This design was run with modified .lib files in place of the original ASAP7 PDK's. Gate delays, capacitances and power were changed (see the excerpt below), so these are not the results of the original ASAP7. The PDK's .lef, .gds and wire RC files are unchanged.

**config.mk**
```make
export PLATFORM = asap7
export DESIGN_NAME = tt_sweep_ctrl
export DESIGN_NICKNAME = d
export VERILOG_FILES = /design/src/rtl/tt_sweep_pkg.sv /design/src/rtl/tt_sweep_ctrl_sync2.sv /design/src/rtl/tt_sweep_ctrl.sv
export SDC_FILE = /design/constraint.sdc
export NUM_CORES = 1
export LEC_CHECK = 0
export BUFFER_PORTS_ARGS = -buffer_cell BUFx2_ASAP7_75t_R
export CAP_MARGIN = 20
export CORE_MARGIN = 1
export CORE_UTILIZATION = 45
export CORNER = TC
export CTS_CLUSTER_DIAMETER = 30
export DETAILED_ROUTE_END_ITERATION = 12
export PLACE_DENSITY = 0.73
export SLEW_MARGIN = 20
export SYNTH_ARGS = -nofsm -noshare
export SYNTH_HDL_FRONTEND = slang
export SYNTH_HIERARCHICAL = 1
export SYNTH_MINIMUM_KEEP_SIZE = 0
export SYNTH_SLANG_ARGS = --single-unit
export TC_NLDM_LIB_FILES = /design/modified/asap7sc7p5t_AO_RVT_TT_nldm_211120.lib /design/modified/asap7sc7p5t_INVBUF_RVT_TT_nldm_220122.lib /design/modified/asap7sc7p5t_OA_RVT_TT_nldm_211120.lib /design/modified/asap7sc7p5t_SIMPLE_RVT_TT_nldm_211120.lib /design/modified/asap7sc7p5t_SEQ_RVT_TT_nldm_220123.lib
```
**constraint.sdc**
```tcl
# times in ps, capacitances in fF
create_clock -name clk -period 790 [get_ports clk]
set_input_delay 158 -clock clk [delete_from_list [all_inputs] [get_ports clk]]
set_output_delay 158 -clock clk [all_outputs]
set_load 10 [all_outputs]
```
**src/rtl/tt_sweep_pkg.sv**
```systemverilog
// Shared types and constants for the truth-table sweep controller.
package tt_sweep_pkg;

  typedef enum logic [1:0] {
    IDLE,
    SETTLE,
    SAMPLE,
    DONE
  } sweep_state_e;

  localparam int unsigned N_ROWS            = 8;
  localparam int unsigned DEF_SETTLE_CYCLES = 4;
  localparam int unsigned DEF_SAMPLES       = 2;

  // Row 0 lands in the MSB of the truth table (team hex notation).
  function automatic logic [2:0] row_to_bit(input logic [2:0] r);
    return 3'(N_ROWS - 1) - r;
  endfunction

endpackage

```
**src/rtl/tt_sweep_ctrl_sync2.sv**
```systemverilog
// Two-flop synchroniser for the asynchronous CUT output.
module sync2 (
  input  logic clk,
  input  logic rst_n,
  input  logic d,
  output logic q
);

  logic [1:0] sync_q;
  logic [1:0] sync_d;

  always_comb begin
    sync_d = {sync_q[0], d};
  end

  always_ff @(posedge clk or negedge rst_n) begin
    if (!rst_n) begin
      sync_q <= '0;
    end else begin
      sync_q <= sync_d;
    end
  end

  assign q = sync_q[1];

endmodule

```
**src/rtl/tt_sweep_ctrl.sv**
```systemverilog
// Sweeps all eight input rows of a 3-input CUT, samples its output and
// assembles the truth table, mismatch and per-row stability flags.
module tt_sweep_ctrl
  import tt_sweep_pkg::*;
#(
  parameter int unsigned SETTLE_CYCLES = DEF_SETTLE_CYCLES,
  parameter int unsigned SAMPLES       = DEF_SAMPLES
) (
  input  logic       clk,
  input  logic       rst_n,
  input  logic       start,
  input  logic [7:0] expected,
  output logic       busy,
  output logic       done,
  output logic       drv_in1,
  output logic       drv_in2,
  output logic       drv_in3,
  input  logic       obs_out,
  output logic [7:0] table_out,
  output logic [7:0] mismatch,
  output logic [7:0] unstable,
  output logic       pass
);

  localparam int unsigned CNT_MAX = (SETTLE_CYCLES > SAMPLES) ? SETTLE_CYCLES : SAMPLES;
  localparam int unsigned CNT_W   = (CNT_MAX > 1) ? $clog2(CNT_MAX) : 1;

  sweep_state_e     state_q, state_d;
  logic [2:0]       row_q, row_d;
  logic [CNT_W-1:0] cnt_q, cnt_d;
  logic [7:0]       exp_q, exp_d;
  logic [7:0]       table_q, table_d;
  logic [7:0]       mism_q, mism_d;
  logic [7:0]       unst_q, unst_d;
  logic [2:0]       drv_q, drv_d;
  logic             busy_q, busy_d;
  logic             done_q, done_d;
  logic             pass_q, pass_d;
  logic             obs_sync;
  logic [2:0]       bit_idx;

  sync2 u_sync2 (
    .clk   (clk),
    .rst_n (rst_n),
    .d     (obs_out),
    .q     (obs_sync)
  );

  assign bit_idx = row_to_bit(row_q);

  always_comb begin
    state_d = state_q;
    row_d   = row_q;
    cnt_d   = cnt_q;
    exp_d   = exp_q;
    table_d = table_q;
    mism_d  = mism_q;
    unst_d  = unst_q;
    drv_d   = drv_q;
    busy_d  = busy_q;
    done_d  = 1'b0;
    pass_d  = pass_q;

    unique case (state_q)
      IDLE: begin
        if (start) begin
          state_d = SETTLE;
          row_d   = '0;
          cnt_d   = '0;
          exp_d   = expected;
          table_d = '0;
          mism_d  = '0;
          unst_d  = '0;
          pass_d  = 1'b0;
          drv_d   = '0;
          busy_d  = 1'b1;
        end
      end
      SETTLE: begin
        if (cnt_q == CNT_W'(SETTLE_CYCLES - 1)) begin
          state_d = SAMPLE;
          cnt_d   = '0;
        end else begin
          cnt_d = cnt_q + 1'b1;
        end
      end
      SAMPLE: begin
        // The first sample defines the table bit; later ones only vote on stability.
        if (cnt_q == '0) begin
          table_d[bit_idx] = obs_sync;
        end else if (obs_sync != table_q[bit_idx]) begin
          unst_d[bit_idx] = 1'b1;
        end
        if (cnt_q == CNT_W'(SAMPLES - 1)) begin
          cnt_d = '0;
          if (row_q == 3'(N_ROWS - 1)) begin
            state_d = DONE;
            done_d  = 1'b1;
            busy_d  = 1'b0;
            mism_d  = table_d ^ exp_q;
            pass_d  = ((table_d ^ exp_q) == 8'h00) && (unst_d == 8'h00);
          end else begin
            state_d = SETTLE;
            row_d   = row_q + 1'b1;
            drv_d   = row_q + 1'b1;
          end
        end else begin
          cnt_d = cnt_q + 1'b1;
        end
      end
      DONE: begin
        state_d = IDLE;
      end
      default: begin
        state_d = IDLE;
      end
    endcase
  end

  always_ff @(posedge clk or negedge rst_n) begin
    if (!rst_n) begin
      state_q <= IDLE;
      row_q   <= '0;
      cnt_q   <= '0;
      exp_q   <= '0;
      table_q <= '0;
      mism_q  <= '0;
      unst_q  <= '0;
      drv_q   <= '0;
      busy_q  <= 1'b0;
      done_q  <= 1'b0;
      pass_q  <= 1'b0;
    end else begin
      state_q <= state_d;
      row_q   <= row_d;
      cnt_q   <= cnt_d;
      exp_q   <= exp_d;
      table_q <= table_d;
      mism_q  <= mism_d;
      unst_q  <= unst_d;
      drv_q   <= drv_d;
      busy_q  <= busy_d;
      done_q  <= done_d;
      pass_q  <= pass_d;
    end
  end

  assign busy      = busy_q;
  assign done      = done_q;
  assign pass      = pass_q;
  assign table_out = table_q;
  assign mismatch  = mism_q;
  assign unstable  = unst_q;
  assign drv_in1   = drv_q[2];
  assign drv_in2   = drv_q[1];
  assign drv_in3   = drv_q[0];

endmodule
```
**asap7_excerpts/config.mk**
```make
# Some lines of asap7/config.mk
# A value set with ?= is a default, which the design's own settings replace.
export DONT_USE_CELLS          = *x1p*_ASAP7* *xp*_ASAP7*
export DONT_USE_CELLS          += SDF* ICG*
export PLACE_DENSITY ?= 0.60
export MIN_ROUTING_LAYER       ?= M2
export MIN_CLK_ROUTING_LAYER   ?= M4
export MAX_ROUTING_LAYER       ?= M7
```
**asap7_excerpts/tech.lef**
```lef
# Some lines of asap7/lef/asap7_tech_1x_201209.lef
LAYER M1
  TYPE ROUTING ;
  DIRECTION VERTICAL ;
  PITCH 0.036 ;
  WIDTH 0.018 ;
END M1
LAYER M2
  TYPE ROUTING ;
  DIRECTION HORIZONTAL ;
  WIDTH 0.018 ;
  PITCH 0.045 0.036 ;
END M2
LAYER M3
  TYPE ROUTING ;
  DIRECTION VERTICAL ;
  PITCH 0.036 ;
  WIDTH 0.018 ;
END M3
LAYER M4
  TYPE ROUTING ;
  DIRECTION HORIZONTAL ;
  PITCH 0.048 ;
  WIDTH 0.024 ;
END M4
LAYER M5
  TYPE ROUTING ;
  DIRECTION VERTICAL ;
  PITCH 0.048 ;
  WIDTH 0.024 ;
END M5
LAYER M6
  TYPE ROUTING ;
  DIRECTION HORIZONTAL ;
  PITCH 0.064 ;
  WIDTH 0.032 ;
END M6
LAYER M7
  TYPE ROUTING ;
  DIRECTION VERTICAL ;
  PITCH 0.064 ;
  WIDTH 0.032 ;
  TYPE ROUTING ;
  DIRECTION VERTICAL ;
END M7
# Some lines of asap7/lef/asap7sc7p5t_28_R_1x_220121a.lef
SITE asap7sc7p5t
  CLASS CORE ;
  SIZE 0.054 BY 0.270 ;
END asap7sc7p5t
```
**asap7_excerpts/setRC.tcl**
```tcl
# Some lines of asap7/setRC.tcl
# kohm/um and fF/um, for estimates until the routed wires are extracted.
set_layer_rc -layer M2 -resistance 4.62311E-02 -capacitance 1.84542E-01
set_layer_rc -layer M3 -resistance 3.63251E-02 -capacitance 1.53955E-01
set_layer_rc -layer M4 -resistance 2.03083E-02 -capacitance 1.89434E-01
set_layer_rc -layer M5 -resistance 1.93005E-02 -capacitance 1.71593E-01
set_layer_rc -layer M6 -resistance 1.18619E-02 -capacitance 1.76146E-01
set_layer_rc -layer M7 -resistance 1.25311E-02 -capacitance 1.47030E-01
set_wire_rc -signal -resistance 3.23151E-02 -capacitance 1.73323E-01
set_wire_rc -clock -resistance 5.13971E-02 -capacitance 1.44549E-01
```
**asap7_excerpts/modified/cells.lib**
```liberty
/* Modified .lib (not the original ASAP7 values) */
/* An excerpt, not the whole library; the values are the modified ones that the flow read. It holds,
   for a selection of cell families, the type with the most instances after synthesis (run 1). It
   also covers part of the worst setup path after synthesis (run 1). Delay tables are given for some
   arcs of that path, cut to the rows and columns near its slews and loads. Where several tables fit
   an arc's edges, the slowest sets its delay; tables that set no delay on this path are left out.
   The other tables are samples, cut to their first index points. All files have the units and
   conditions of the first. Everything else is left out. */
/* /design/modified/asap7sc7p5t_AO_RVT_TT_nldm_211120.lib (modified) */
library (asap7sc7p5t_AO_RVT_TT_nldm_211120) {
  delay_model : table_lookup;
  capacitive_load_unit (1,ff);
  leakage_power_unit : "1pW";
  time_unit : "1ps";
  voltage_unit : "1V";
  nom_voltage : 0.7;
  lu_table_template (delay_template_7x7_x1) {
    variable_1 : input_net_transition;
    variable_2 : total_output_net_capacitance;
  }
  power_lut_template (power_template_7x7_x1) {
    variable_1 : input_transition_time;
    variable_2 : total_output_net_capacitance;
  }
  cell (AO21x1_ASAP7_75t_R) {
    area : 0.08748;
    leakage_power () {
      value : 322.746;
    }
    pin (Y) {
      direction : output;
      function : "(A1 * A2) + (B)";
      max_capacitance : 46.08;
      internal_power () {
        related_pin : "B";
        when : "(!A1 * !A2)";
        rise_power (power_template_7x7_x1) {
          index_1 ("5, 10, 20");
          index_2 ("0.72, 1.44");
          values ( \
            "0.0889434, 0.0925109", \
            "0.0852826, 0.0886486", \
            "0.0816957, 0.0845325" \
          );
        }
      }
    }
    pin (A1) {
      direction : input;
      capacitance : 0.528224;
      rise_capacitance : 0.528224;
      fall_capacitance : 0.520105;
    }
    pin (A2) {
      direction : input;
      capacitance : 0.541519;
      rise_capacitance : 0.541519;
      fall_capacitance : 0.541129;
    }
    pin (B) {
      direction : input;
      capacitance : 0.5422;
      rise_capacitance : 0.536284;
      fall_capacitance : 0.5422;
    }
  }
  cell (AO32x1_ASAP7_75t_R) {
    area : 0.11664;
    pin (Y) {
      direction : output;
      function : "(A1 * A2 * A3) + (B1 * B2)";
      max_capacitance : 46.08;
      timing () {
        related_pin : "A3";
        timing_sense : positive_unate;
        timing_type : combinational;
        when : "(A1 * A2 * B1 * !B2)";
        cell_fall (delay_template_7x7_x1) {
          index_1 ("10, 20");
          index_2 ("0.72, 1.44");
          values ( \
            "28.7539, 31.9172", \
            "31.2066, 34.3777" \
          );
        }
      }
    }
    pin (A1) {
      direction : input;
      capacitance : 0.477279;
      rise_capacitance : 0.473585;
      fall_capacitance : 0.477279;
    }
    pin (A2) {
      direction : input;
      capacitance : 0.396028;
      rise_capacitance : 0.396028;
      fall_capacitance : 0.392523;
    }
    pin (A3) {
      direction : input;
      capacitance : 0.442061;
      rise_capacitance : 0.442061;
      fall_capacitance : 0.437998;
    }
    pin (B1) {
      direction : input;
      capacitance : 0.420898;
      rise_capacitance : 0.420898;
      fall_capacitance : 0.420885;
    }
    pin (B2) {
      direction : input;
      capacitance : 0.381076;
      rise_capacitance : 0.381076;
      fall_capacitance : 0.3757;
    }
  }
  cell (AOI21x1_ASAP7_75t_R) {
    area : 0.11664;
    pin (Y) {
      direction : output;
      function : "(!A1 * !B) + (!A2 * !B)";
      max_capacitance : 23.04;
      timing () {
        related_pin : "B";
        timing_sense : negative_unate;
        timing_type : combinational;
        when : "(A1 * !A2)";
        cell_fall (delay_template_7x7_x1) {
          index_1 ("20, 40");
          index_2 ("1.44, 2.88");
          values ( \
            "12.2544, 15.9306", \
            "16.2832, 21.3063" \
          );
        }
      }
    }
    pin (A1) {
      direction : input;
      capacitance : 1.05689;
      rise_capacitance : 1.04389;
      fall_capacitance : 1.05689;
    }
    pin (A2) {
      direction : input;
      capacitance : 0.915125;
      rise_capacitance : 0.915125;
      fall_capacitance : 0.914342;
    }
    pin (B) {
      direction : input;
      capacitance : 1.07765;
      rise_capacitance : 1.07765;
      fall_capacitance : 1.07578;
    }
  }
}
/* /design/modified/asap7sc7p5t_INVBUF_RVT_TT_nldm_220122.lib (modified) */
library (asap7sc7p5t_INVBUF_RVT_TT_nldm_211120) {
  lu_table_template (delay_template_7x7_x1) {
    variable_1 : input_net_transition;
    variable_2 : total_output_net_capacitance;
  }
  power_lut_template (power_template_7x7_x1) {
    variable_1 : input_transition_time;
    variable_2 : total_output_net_capacitance;
  }
  cell (BUFx2_ASAP7_75t_R) {
    area : 0.0729;
    leakage_power () {
      value : 229.196;
    }
    pin (Y) {
      direction : output;
      function : "A";
      max_capacitance : 92.16;
      timing () {
        related_pin : "A";
        timing_sense : positive_unate;
        timing_type : combinational;
        cell_fall (delay_template_7x7_x1) {
          index_1 ("10, 20, 40");
          index_2 ("1.44, 2.88");
          values ( \
            "27.2083, 31.3533", \
            "32.1763, 36.2058", \
            "40.8663, 45.1192" \
          );
        }
      }
    }
    pin (A) {
      direction : input;
      capacitance : 0.438109;
      rise_capacitance : 0.438109;
      fall_capacitance : 0.438069;
    }
  }
  cell (BUFx3_ASAP7_75t_R) {
    area : 0.08748;
    pin (Y) {
      direction : output;
      function : "A";
      max_capacitance : 92.16;
      timing () {
        related_pin : "A";
        timing_sense : positive_unate;
        timing_type : combinational;
        cell_fall (delay_template_7x7_x1) {
          index_1 ("5, 10");
          index_2 ("1.44, 2.88, 5.76, 11.52");
          values ( \
            "22.4633, 25.47, 30.5443, 39.5218", \
            "24.7494, 27.7646, 32.8369, 41.8449" \
          );
        }
      }
    }
    pin (A) {
      direction : input;
      capacitance : 0.516264;
      rise_capacitance : 0.516264;
      fall_capacitance : 0.516244;
    }
  }
  cell (INVx1_ASAP7_75t_R) {
    area : 0.04374;
    leakage_power () {
      value : 77.2498;
    }
    pin (Y) {
      direction : output;
      function : "!A";
      max_capacitance : 46.08;
      timing () {
        related_pin : "A";
        timing_sense : negative_unate;
        timing_type : combinational;
        cell_rise (delay_template_7x7_x1) {
          index_1 ("5, 10");
          index_2 ("0.72, 1.44, 2.88");
          values ( \
            "7.39065, 10.5301, 16.6658", \
            "9.30832, 12.429, 18.5248" \
          );
        }
      }
      internal_power () {
        related_pin : "A";
        rise_power (power_template_7x7_x1) {
          index_1 ("5, 10");
          index_2 ("0.72, 1.44, 2.88");
          values ( \
            "0.0948293, 0.0973105, 0.0989867", \
            "0.0906649, 0.0930056, 0.0937225" \
          );
        }
      }
    }
    pin (A) {
      direction : input;
      capacitance : 0.657124;
      rise_capacitance : 0.657124;
      fall_capacitance : 0.656826;
    }
  }
}
/* /design/modified/asap7sc7p5t_OA_RVT_TT_nldm_211120.lib (modified) */
library (asap7sc7p5t_OA_RVT_TT_nldm_211120) {
  lu_table_template (delay_template_7x7_x1) {
    variable_1 : input_net_transition;
    variable_2 : total_output_net_capacitance;
  }
  cell (OA211x2_ASAP7_75t_R) {
    area : 0.11664;
    leakage_power () {
      value : 213.902;
    }
    pin (Y) {
      direction : output;
      function : "(A1 * B * C) + (A2 * B * C)";
      max_capacitance : 92.16;
      timing () {
        related_pin : "A1";
        timing_sense : positive_unate;
        timing_type : combinational;
        cell_rise (delay_template_7x7_x1) {
          index_1 ("5, 10");
          index_2 ("1.44, 2.88");
          values ( \
            "20.8394, 24.1558", \
            "21.9555, 25.2762" \
          );
        }
      }
    }
    pin (A1) {
      direction : input;
      capacitance : 0.385593;
      rise_capacitance : 0.381667;
      fall_capacitance : 0.385593;
    }
    pin (A2) {
      direction : input;
      capacitance : 0.408357;
      rise_capacitance : 0.408154;
      fall_capacitance : 0.408357;
    }
    pin (B) {
      direction : input;
      capacitance : 0.311111;
      rise_capacitance : 0.311111;
      fall_capacitance : 0.306164;
    }
    pin (C) {
      direction : input;
      capacitance : 0.319519;
      rise_capacitance : 0.319519;
      fall_capacitance : 0.312726;
    }
  }
}
/* /design/modified/asap7sc7p5t_SIMPLE_RVT_TT_nldm_211120.lib (modified) */
library (asap7sc7p5t_SIMPLE_RVT_TT_nldm_211120) {
  lu_table_template (delay_template_7x7_x1) {
    variable_1 : input_net_transition;
    variable_2 : total_output_net_capacitance;
  }
  cell (AND2x2_ASAP7_75t_R) {
    area : 0.08748;
    leakage_power () {
      value : 414.907;
    }
    pin (Y) {
      direction : output;
      function : "(A * B)";
      max_capacitance : 92.16;
    }
    pin (A) {
      direction : input;
      capacitance : 0.367328;
      rise_capacitance : 0.367328;
      fall_capacitance : 0.357278;
    }
    pin (B) {
      direction : input;
      capacitance : 0.400005;
      rise_capacitance : 0.399779;
      fall_capacitance : 0.400005;
    }
  }
  cell (AND3x1_ASAP7_75t_R) {
    area : 0.08748;
    pin (Y) {
      direction : output;
      function : "(A * B * C)";
      max_capacitance : 46.08;
      timing () {
        related_pin : "C";
        timing_sense : positive_unate;
        timing_type : combinational;
        cell_rise (delay_template_7x7_x1) {
          index_1 ("5, 10");
          index_2 ("1.44, 2.88");
          values ( \
            "21.3697, 26.4804", \
            "22.1411, 27.2454" \
          );
        }
      }
    }
    pin (A) {
      direction : input;
      capacitance : 0.448214;
      rise_capacitance : 0.447718;
      fall_capacitance : 0.448214;
    }
    pin (B) {
      direction : input;
      capacitance : 0.420291;
      rise_capacitance : 0.420291;
      fall_capacitance : 0.411237;
    }
    pin (C) {
      direction : input;
      capacitance : 0.41974;
      rise_capacitance : 0.41974;
      fall_capacitance : 0.409851;
    }
  }
  cell (NAND2x1_ASAP7_75t_R) {
    area : 0.08748;
    leakage_power () {
      value : 147.802;
    }
    pin (Y) {
      direction : output;
      function : "(!A) + (!B)";
      max_capacitance : 46.08;
      timing () {
        related_pin : "A";
        timing_sense : negative_unate;
        timing_type : combinational;
        cell_rise (delay_template_7x7_x1) {
          index_1 ("5, 10, 20");
          index_2 ("0.72, 1.44, 2.88");
          values ( \
            "9.6507, 12.4074, 17.7842", \
            "11.246, 14.0932, 19.4521", \
            "14.6482, 17.4417, 22.8669" \
          );
        }
      }
    }
    pin (A) {
      direction : input;
      capacitance : 1.00999;
      rise_capacitance : 1.00999;
      fall_capacitance : 0.97305;
    }
    pin (B) {
      direction : input;
      capacitance : 1.01014;
      rise_capacitance : 1.00862;
      fall_capacitance : 1.01014;
    }
  }
  cell (NOR2x1_ASAP7_75t_R) {
    area : 0.08748;
    leakage_power () {
      value : 205.978;
    }
    pin (Y) {
      direction : output;
      function : "(!A * !B)";
      max_capacitance : 46.08;
      timing () {
        related_pin : "A";
        timing_sense : negative_unate;
        timing_type : combinational;
        cell_rise (delay_template_7x7_x1) {
          index_1 ("5, 10");
          index_2 ("0.72, 1.44");
          values ( \
            "8.73638, 11.3774", \
            "10.1517, 12.8136" \
          );
        }
      }
    }
    pin (A) {
      direction : input;
      capacitance : 0.801088;
      rise_capacitance : 0.770994;
      fall_capacitance : 0.801088;
    }
    pin (B) {
      direction : input;
      capacitance : 0.813744;
      rise_capacitance : 0.813744;
      fall_capacitance : 0.811768;
    }
  }
  cell (OR2x2_ASAP7_75t_R) {
    area : 0.08748;
    pin (Y) {
      direction : output;
      function : "(A) + (B)";
      max_capacitance : 92.16;
      timing () {
        related_pin : "B";
        timing_sense : positive_unate;
        timing_type : combinational;
        cell_fall (delay_template_7x7_x1) {
          index_1 ("5, 10, 20");
          index_2 ("1.44, 2.88");
          values ( \
            "20.2388, 23.3003", \
            "21.4478, 24.495", \
            "24.3163, 27.364" \
          );
        }
      }
    }
    pin (A) {
      direction : input;
      capacitance : 0.364836;
      rise_capacitance : 0.35673;
      fall_capacitance : 0.364836;
    }
    pin (B) {
      direction : input;
      capacitance : 0.37495;
      rise_capacitance : 0.37495;
      fall_capacitance : 0.374082;
    }
  }
  cell (OR5x1_ASAP7_75t_R) {
    area : 0.11664;
    leakage_power () {
      value : 192.823;
    }
    pin (Y) {
      direction : output;
      function : "(A) + (B) + (C) + (D) + (E)";
      max_capacitance : 46.08;
    }
    pin (A) {
      direction : input;
      capacitance : 0.371996;
      rise_capacitance : 0.371996;
      fall_capacitance : 0.371014;
    }
    pin (B) {
      direction : input;
      capacitance : 0.33816;
      rise_capacitance : 0.329872;
      fall_capacitance : 0.33816;
    }
    pin (C) {
      direction : input;
      capacitance : 0.336964;
      rise_capacitance : 0.328439;
      fall_capacitance : 0.336964;
    }
    pin (D) {
      direction : input;
      capacitance : 0.337418;
      rise_capacitance : 0.32907;
      fall_capacitance : 0.337418;
    }
    pin (E) {
      direction : input;
      capacitance : 0.36428;
      rise_capacitance : 0.355326;
      fall_capacitance : 0.36428;
    }
  }
  cell (TIEHIx1_ASAP7_75t_R) {
    area : 0.04374;
    leakage_power () {
      value : 2.1044;
    }
    pin (H) {
      direction : output;
      function : "1";
    }
  }
  cell (XNOR2x2_ASAP7_75t_R) {
    area : 0.16038;
    leakage_power () {
      value : 456.516;
    }
    pin (Y) {
      direction : output;
      function : "(A * B) + (!A * !B)";
      max_capacitance : 92.16;
      timing () {
        related_pin : "A";
        timing_sense : positive_unate;
        timing_type : combinational;
        when : "B";
        cell_rise (delay_template_7x7_x1) {
          index_1 ("5, 10");
          index_2 ("1.44, 2.88");
          values ( \
            "25.6957, 30.0322", \
            "27.0505, 31.3865" \
          );
        }
      }
    }
    pin (A) {
      direction : input;
      capacitance : 0.700312;
      rise_capacitance : 0.697243;
      fall_capacitance : 0.700312;
    }
    pin (B) {
      direction : input;
      capacitance : 0.677051;
      rise_capacitance : 0.677051;
      fall_capacitance : 0.601754;
    }
  }
}
/* /design/modified/asap7sc7p5t_SEQ_RVT_TT_nldm_220123.lib (modified) */
library (asap7sc7p5t_SEQ_RVT_TT_nldm_220123) {
  lu_table_template (delay_template_7x7) {
    variable_1 : input_net_transition;
    variable_2 : total_output_net_capacitance;
  }
  power_lut_template (passive_power_template_7x1) {
    variable_1 : input_transition_time;
  }
  cell (DFFASRHQNx1_ASAP7_75t_R) {
    area : 0.37908;
    leakage_power () {
      value : 366.465;
    }
    pin (QN) {
      direction : output;
      function : "IQN";
      max_capacitance : 46.08;
      timing () {
        related_pin : "CLK";
        timing_sense : non_unate;
        timing_type : rising_edge;
        cell_rise (delay_template_7x7) {
          index_1 ("5, 10");
          index_2 ("0.72, 1.44, 2.88");
          values ( \
            "37.9516, 41.7897, 48.1012", \
            "39.2279, 43.0647, 49.3805" \
          );
        }
      }
    }
    pin (CLK) {
      direction : input;
      capacitance : 0.388835;
      rise_capacitance : 0.388835;
      fall_capacitance : 0.387321;
      internal_power () {
        when : "(!D * !RESETN * !SETN * !QN)";
        rise_power (passive_power_template_7x1) {
          index_1 ("5, 10, 20");
          values ( \
            "0.208271, 0.206004, 0.202198" \
          );
        }
      }
    }
    pin (D) {
      direction : input;
      capacitance : 0.47181;
      rise_capacitance : 0.47181;
      fall_capacitance : 0.469354;
    }
    pin (RESETN) {
      direction : input;
      capacitance : 0.621424;
      rise_capacitance : 0.621424;
      fall_capacitance : 0.619352;
    }
    pin (SETN) {
      direction : input;
      capacitance : 0.906738;
      rise_capacitance : 0.904882;
      fall_capacitance : 0.906738;
    }
    ff (IQN,IQNN) {
      clear : "!SETN";
      clocked_on : "CLK";
      next_state : "!D";
      preset : "!RESETN";
    }
  }
}
```
(results with the modified .lib)
The excerpt's cells in the synthesized netlist (run 1).
Instances and area: DFFASRHQNx1 (count 44, total area 16.680 µm²); INVx1 (count 42, total area 1.837 µm²); AO21x1 (count 29, total area 2.537 µm²); BUFx2 (count 21, total area 1.531 µm²); NAND2x1 (count 16, total area 1.400 µm²); AO32x1 (count 14, total area 1.633 µm²); AND2x2 (count 12, total area 1.050 µm²); NOR2x1 (count 12, total area 1.050 µm²); OA211x2 (count 10, total area 1.166 µm²); AND3x1 (count 8, total area 0.700 µm²); OR5x1 (count 6, total area 0.700 µm²); BUFx3 (count 4, total area 0.350 µm²); OR2x2 (count 4, total area 0.350 µm²); XNOR2x2 (count 3, total area 0.481 µm²); AOI21x1 (count 3, total area 0.350 µm²); TIEHIx1 (count 2, total area 0.087 µm²); types not in the excerpt (19) (count 66, total area 7.654 µm²); total (count 296, total area 39.556 µm²).

Cell delays on the worst setup path before layout (run 1). Ideal clock, no wire load.

Path type: in2reg. Input arrival: 158.0 ps.

Arc by arc: AND3x1 (timing arc C->Y, edges rise->rise, slew at the input 0.0 ps, fanout 4, load capacitance 2.61 fF, arc delay 24.8 ps); AOI21x1 (timing arc B->Y, edges rise->fall, slew at the input 22.9 ps, fanout 5, load capacitance 2.57 fF, arc delay 15.9 ps); OR2x2 (timing arc B->Y, edges fall->fall, slew at the input 19.7 ps, fanout 1, load capacitance 0.52 fF, arc delay 22.3 ps); BUFx3 (timing arc A->Y, edges fall->fall, slew at the input 7.2 ps, fanout 7, load capacitance 3.74 fF, arc delay 28.0 ps); AO32x1 (timing arc A3->Y, edges fall->fall, slew at the input 17.7 ps, fanout 1, load capacitance 0.44 fF, arc delay 29.4 ps); BUFx2 (timing arc A->Y, edges fall->fall, slew at the input 10.1 ps, fanout 1, load capacitance 0.47 fF, arc delay 24.5 ps).

Arrival time: 302.8 ps. Data required time: 783.7 ps. Setup slack: 480.9 ps.

(results with the modified .lib)
==> metrics, run 1 <==
YS warnings 33; number of design-rule violations left by the first detailed-router iteration between 100 and 150; wire per inst approximately 2.0 um; total design power 0.000230 W; Crit. End Element output pin; upper clock frequency limit 2.30 GHz; max-capacitance violation count 0; time the final worst path needs with I/O delays and setup 434 ps; register area share after synthesis 0.422; count of port buffers added during placement 41; post-synthesis sequential element count 44; relative area change from synthesis to final layout 12.0%; routed length on M4 96 um; number of buffers inserted to repair setup after CTS 0; buffer cell driving the clock tree root BUFx2; x dimension of the die roughly 11 um; post-layout net count 366; CTS tree built; VDD IR-drop max approximately 0.0015 V; number of diodes added for antenna fixing 0; type of origin of the critical path flop; final setup vio count 0; number of antenna-violating nets in the routed design 0; CTS H-tree depth 2; overall track demand over capacity in global routing 0.0822; Core Region around 86 um2; final sum of negative setup slack 0 ps; outcome completed; endpoint arrival time on the critical path 276 ps; Routed M3 length 422 um; number of instances in the synthesized netlist 296; Die Area 129 um2; maximum net fanout on the critical path 20; total routed wire length on the M2 layer approximately 300 um; number of global-route vias before repair 2646; reported leakage power between 50 and 60 nW; startpoint of the worst setup timing path drv_q[1]; global-route congestion overflow total 0; maximum number of buffers from clock root to sink 2; Layout Skew 8.74 ps; highest-count cells in the layout ignoring fill and taps BUFx2 (46), DFFASRHQNx1 (44), TIEHIx1 (44); weighted congestion reported at the end of routability-driven placement 0.575; slew at the pin closest to its max-slew limit 230 ps; Hold Vio Cnt, Final 0; Yosys top cell by area DFFASRHQNx1; share of the synthesized area in the top cell type 0.422; post-CTS resize count 0; number of placement rows 34; vias per inst 7.11; post-synth cell types 35; number of DRC violations after detailed routing 0; total power per unit cell area 5190 nW/um2; Pins Over Slew Limit 0; clock network latency to the later pin of the worst-skew pair 75 ps; Worst slew margin 0.280; total number of vias 3002; maximum number of pins on one net before global-route repair 45; DR pass1 iterations 4; initial cell density of the core 0.461; average instance area after synthesis 0.134 um2; leading cell types by total area after synthesis DFFASRHQNx1 (42%), AO21x1 (6.4%), INVx1 (4.6%); worst-case hold slack between 30 and 40 ps; global-route wire length before repair 1330 um; Inserted Clock Buffers 5; wire length after detailed routing 837 um; post-DP HPWL 615 um; boundary pin count 42; Netlist Area Pre-Place 39.6 um2; hold path start u_sync2/sync_q[0]; Clock Sinks 44; setup repair after global routing missed its margin no; Tightest Hold Check Type flop to flop; data required time at the worst endpoint 632 ps; hold buffer count at cts 0; fraction of layout cells with a size suffix above 1 0.271; RR Startpoint drv_q[1]; height of the die 11.4 um; worst setup path category flop to output pin; leading cell type in the layout, fill and taps excluded BUFx2; post-route clock period utilization 0.550; clock transition at the registers of the reported paths 52 ps
[routing by layer]
layer | up-vias | GRT usage | share of wire
M7 | - | 0 | 0
M2 | 1665 | 0.194 | 0.36
M4 | 26 | 0.0217 | 0.11
M5 | 0 | 0.0169 | 0.023
M6 | 0 | 0 | 0
M3 | 234 | 0.168 | 0.50
M1 | 1077 | - | -
[cell type report]
cell class	count	area (um2)
Fill cell	491	41.5
Multi-Input combinational cell	170	17.7
Sequential cell	44	16.7
Timing Repair Buffer	41	2.99
Inverter	48	2.20
Tap cell	68	1.98
Tie cell	44	1.92
Clock buffer	6	0.802
Clock inverter	1	0.0583
[metrics by stage]
step | setup WS (ps) | instance area, um2 | utilization | cells
2_1_floorplan | 481 | 41.4 | - | 338
3_3_place_gp | 386 | 43.4 | 0.506 | 415
3_5_place_dp | 382 | 43.4 | 0.506 | 415
4_1_cts | 359 | 44.3 | 0.516 | 422
5_1_grt | 346 | 44.3 | 0.516 | 422
6_report | 356 | 44.3 | 0.516 | 422
[final timing paths]
| path | endpoint | slack [ps] | depth (start not counted) |
|---|---|---|---|
| min | u_sync2/sync_q[1] | 36 | 1 |
| min in group asynchronous | state_q[0] | 145 | 1 |
| max reg2reg | pass | 470 | 5 |
| max | drv_in2 | 356 | 2 |
| min reg2reg | u_sync2/sync_q[1] | 36 | 1 |
| max in group asynchronous | table_out[4] | 604 | 1 |
[worst max-delay path, stage by stage (launching register included)]
cell and delay (ps):
DFFASRHQNx1 103, INVx3 33, BUFx2 62
[power by group]
part / switching [W] / internal, W
Combinational: 0.0000655 / 0.0000567
Clock: 0.0000192 / 0.0000184
Sequential: 0.0000207 / 0.0000490
[cell families (layout without fill, tap and decap cells)]
| group | count (synthesis) | after routing | synth area share |
|---|---|---|---|
| AO/OA/AOI/OAI | 81 | 81 | 0.223 |
| XOR/XNOR | 4 | 4 | 0.0162 |
| buffers and inverters | 80 | 96 | 0.130 |
| flip-flops | 44 | 44 | 0.422 |
| other | 2 | 44 | 0.00221 |
| AND/OR/NAND/NOR | 85 | 85 | 0.207 |
[sequential cells by signal, indices dropped and copies added (netlist names)]
register / cells
drv_q: 3
state_q: 2
done: 1
table_out: 8
cnt_q: 2
unstable: 8
u_sync2/sync_q: 2
busy: 1
mismatch: 8
exp_q: 8
pass: 1
[cell usage after synthesis]
cell	n
DFFASRHQNx1	44
INVx1	42
AO21x1	29
BUFx2	21
NAND2x1	16
AO32x1	14
AND2x2	12
NOR2x1	12
OA211x2	10
OAI21x1	9
AND3x1	8
AND4x1	8
OA21x2	7
OAI22x1	7
BUFx6f	6
OR4x1	6
OR5x1	6
INVx2	5
OR3x1	5
BUFx3	4
OR2x2	4
AND5x1	3
AOI21x1	3
XNOR2x2	3
TIEHIx1	2
AND2x6	1
AND4x2	1
AO22x1	1
AO31x2	1
BUFx8	1
INVx3	1
NAND2x2	1
NOR3x1	1
OR4x2	1
XOR2x2	1
(Power assumes the default switching activity.)
==> run 2, diff against run 1 <==
==> constraint.sdc (replaced) <==
# times in ps, capacitances in fF
create_clock -name clk -period 415 [get_ports clk]
set_input_delay 83 -clock clk [delete_from_list [all_inputs] [get_ports clk]]
set_output_delay 83 -clock clk [all_outputs]
set_load 10 [all_outputs]
(results with the modified .lib)
==> run 2 against run 1 <==
Against the previous run:
- first-iteration DRC count shrank 2.8%
- combinational power rose by 93%
- critical path depth is the same
- register-to-register slack worse by 360 ps
- clock-buffer cell count increased by 2
- critical path type unchanged
==> metrics, run 2 (synthesis gave the netlist of run 1 again) <==
combinational power share 0.504 (was 0.532); number of antenna-violating nets in the routed design 0 (unchanged); Die Area 129 um2 (unchanged); endpoint arrival time on the critical path 269 ps (was 276 ps); final setup vio count 0 (unchanged); Finished Layout Cells 426 (was 422); end of the worst register-to-register path pass (unchanged); number of design-rule violations left by the first detailed-router iteration 103 (was 106); fraction of power consumed by sequential logic 0.284 (was 0.304); wire per inst 1.96 um (was 1.98 um); leading cell type in the layout, fill and taps excluded BUFx2 (unchanged); clock network latency to the later pin of the worst-skew pair 74 ps (was 75 ps); number of placement rows 34 (unchanged); Pins Over Slew Limit 0 (unchanged); startpoint of the worst setup timing path drv_q[1] (unchanged); post-layout net count 369 (was 366); number of diodes added for antenna fixing 0 (unchanged); height of the die 11.4 um (unchanged); outcome completed (unchanged); total number of vias 2986 (was 3002); Crit. End Element output pin (unchanged); hold buffer count at cts 0 (unchanged); reported leakage power 62.3 nW (was 59.4 nW); data required time at the worst endpoint 332 ps (was 632 ps); number of placed instances, taps included 416 (was 415); Worst R2R Setup Slack 109 ps (was 470 ps); max-capacitance violation count 0 (unchanged); core occupancy in the finished layout 0.529 (was 0.516); Worst slew margin 0.614 (was 0.280); maximum number of buffers from clock root to sink 2 (unchanged); Hold Vio Cnt, Final 0 (unchanged); time the final worst path needs with I/O delays and setup ~350 ps; highest-count cells in the layout ignoring fill and taps BUFx2 (46), DFFASRHQNx1 (44), TIEHIx1 (44) (unchanged); CTS H-tree depth 2 (unchanged); Core Region 85.8 um2 (unchanged); number of buffers inserted to repair setup after CTS 0 (unchanged); relative area change from synthesis to final layout 14.7% (was 12.0%); Clock Sinks 44 (unchanged); final sum of negative setup slack 0 ps (unchanged); number of global-route vias before repair 2647 (was 2646); Clock Power Share 0.212 (was 0.164); Critical Path Max Stage Delay 96 ps (was 103 ps); overall track demand over capacity in global routing 0.0828 (was 0.0822); count of port buffers added during placement 41 (unchanged); Psw 0.000203 W (was 0.000105 W); initial cell density of the core 0.461 (unchanged); global-route wire length before repair 1340 um (was 1330 um); fraction of layout cells with a size suffix above 1 0.279 (was 0.271); upper clock frequency limit 2.84 GHz; RR Startpoint drv_q[1] (unchanged); Tightest Hold Check Type primary input to asynchronous set/reset pin (was flop to flop); VDD IR-drop max 0.00325 V (was 0.00148 V); x dimension of the die 11.4 um (unchanged); number of DRC violations after detailed routing 0 (unchanged); type of origin of the critical path flop (unchanged); number of cell instances on the worst register-to-register path 6 (was 5); post-route clock period utilization 0.847; global-route congestion overflow total 0 (unchanged); worst-path cell with the longest stage delay DFFASRHQNx1 (unchanged); cells along the critical path INVx3, BUFx2 (unchanged); Inserted Clock Buffers 5 (unchanged); post-DP HPWL 623 um (was 615 um); setup repair after global routing missed its margin no (unchanged); worst setup path category flop to output pin (unchanged); wire length after detailed routing 837 um (unchanged); Sequential cell area 16.7 um2 (unchanged); maximum net fanout on the critical path 20 (unchanged); Layout Skew 7.29 ps (was 8.74 ps); CTS tree built (unchanged); vias per inst 7.01 (was 7.11); buffer cell driving the clock tree root BUFx2 (unchanged); maximum number of pins on one net before global-route repair 45 (unchanged); worst-case hold slack 14.0 ps (was 35.9 ps); post-CTS resize count 0 (unchanged); weighted congestion reported at the end of routability-driven placement 0.582 (was 0.575); DR pass1 iterations 4 (unchanged); sw frac 0.434 (was 0.459); boundary pin count 42 (unchanged); clock transition at the registers of the reported paths 52 ps (about the same); layout filler cell count 468 (was 491); slew at the pin closest to its max-slew limit 123 ps (was 230 ps); internal portion of total power 0.000265 W (was 0.000124 W); area of the multi-input gates 17.7 um2 (unchanged); total power per unit cell area 10300 nW/um2 (was 5190 nW/um2)
==> run 2: power groups by stage <==
stage | Combinational (W) | Clock, W | Sequential (W)
2_1_floorplan | 0.000252 | 0 | 0.000108
3_3_place_gp | 0.000230 | 0 | 0.000135
3_5_place_dp | 0.000232 | 0 | 0.000135
4_1_cts | 0.000232 | 0.000100 | 0.000133
5_1_grt | 0.000247 | 0.000104 | 0.000136
6_report | 0.000236 | 0.0000991 | 0.000133
==> run 2: per-layer routing <==
layer | global-route usage | wire length [um] | part of all wire | vias up
M7 | 0 | 0 | 0 | -
M6 | 0 | 0 | 0 | 0
M5 | 0.0232 | 24 | 0.029 | 0
M4 | 0.0256 | 104 | 0.12 | 34
M3 | 0.158 | 398 | 0.48 | 248
M2 | 0.200 | 309 | 0.37 | 1620
M1 | - | - | - | 1084
==> run 2: worst max-delay path: cells and delay by family, from the launching register on <==
family | cells | cell delay [ps]
buffers and inverters | 2 | 96
flip-flops | 1 | 96
==> run 2: worst max path at each step <==
stage | endpoint | slack [ps] | cells past startpoint
after global routing | drv_in3 | 53 | 2
after global placement | pass | 123 | 6
after floorplan | pass | 139 | 6
after CTS | drv_in3 | 63 | 2
final | drv_in2 | 63 | 2
after detailed placement | pass | 116 | 6
==> run 2: layout make-up <==
type,count,share of cell area
Clock buffer,8,0.0299
Inverter,48,0.0485
Multi-Input combinational cell,170,0.389
Sequential cell,44,0.368
Tap cell,68,0.0437
Tie cell,44,0.0424
Timing Repair Buffer,44,0.0787
==> run 2: metrics by stage <==
step	worst slack (ps)	total power, W	cell area [um2]
finish	63.4	0.000468	45.4
global route	52.6	0.000486	45.4
CTS	63.3	0.000465	44.9
detailed placement	116	0.000367	43.5
global placement	123	0.000365	43.5
floorplan	139	0.000359	41.4
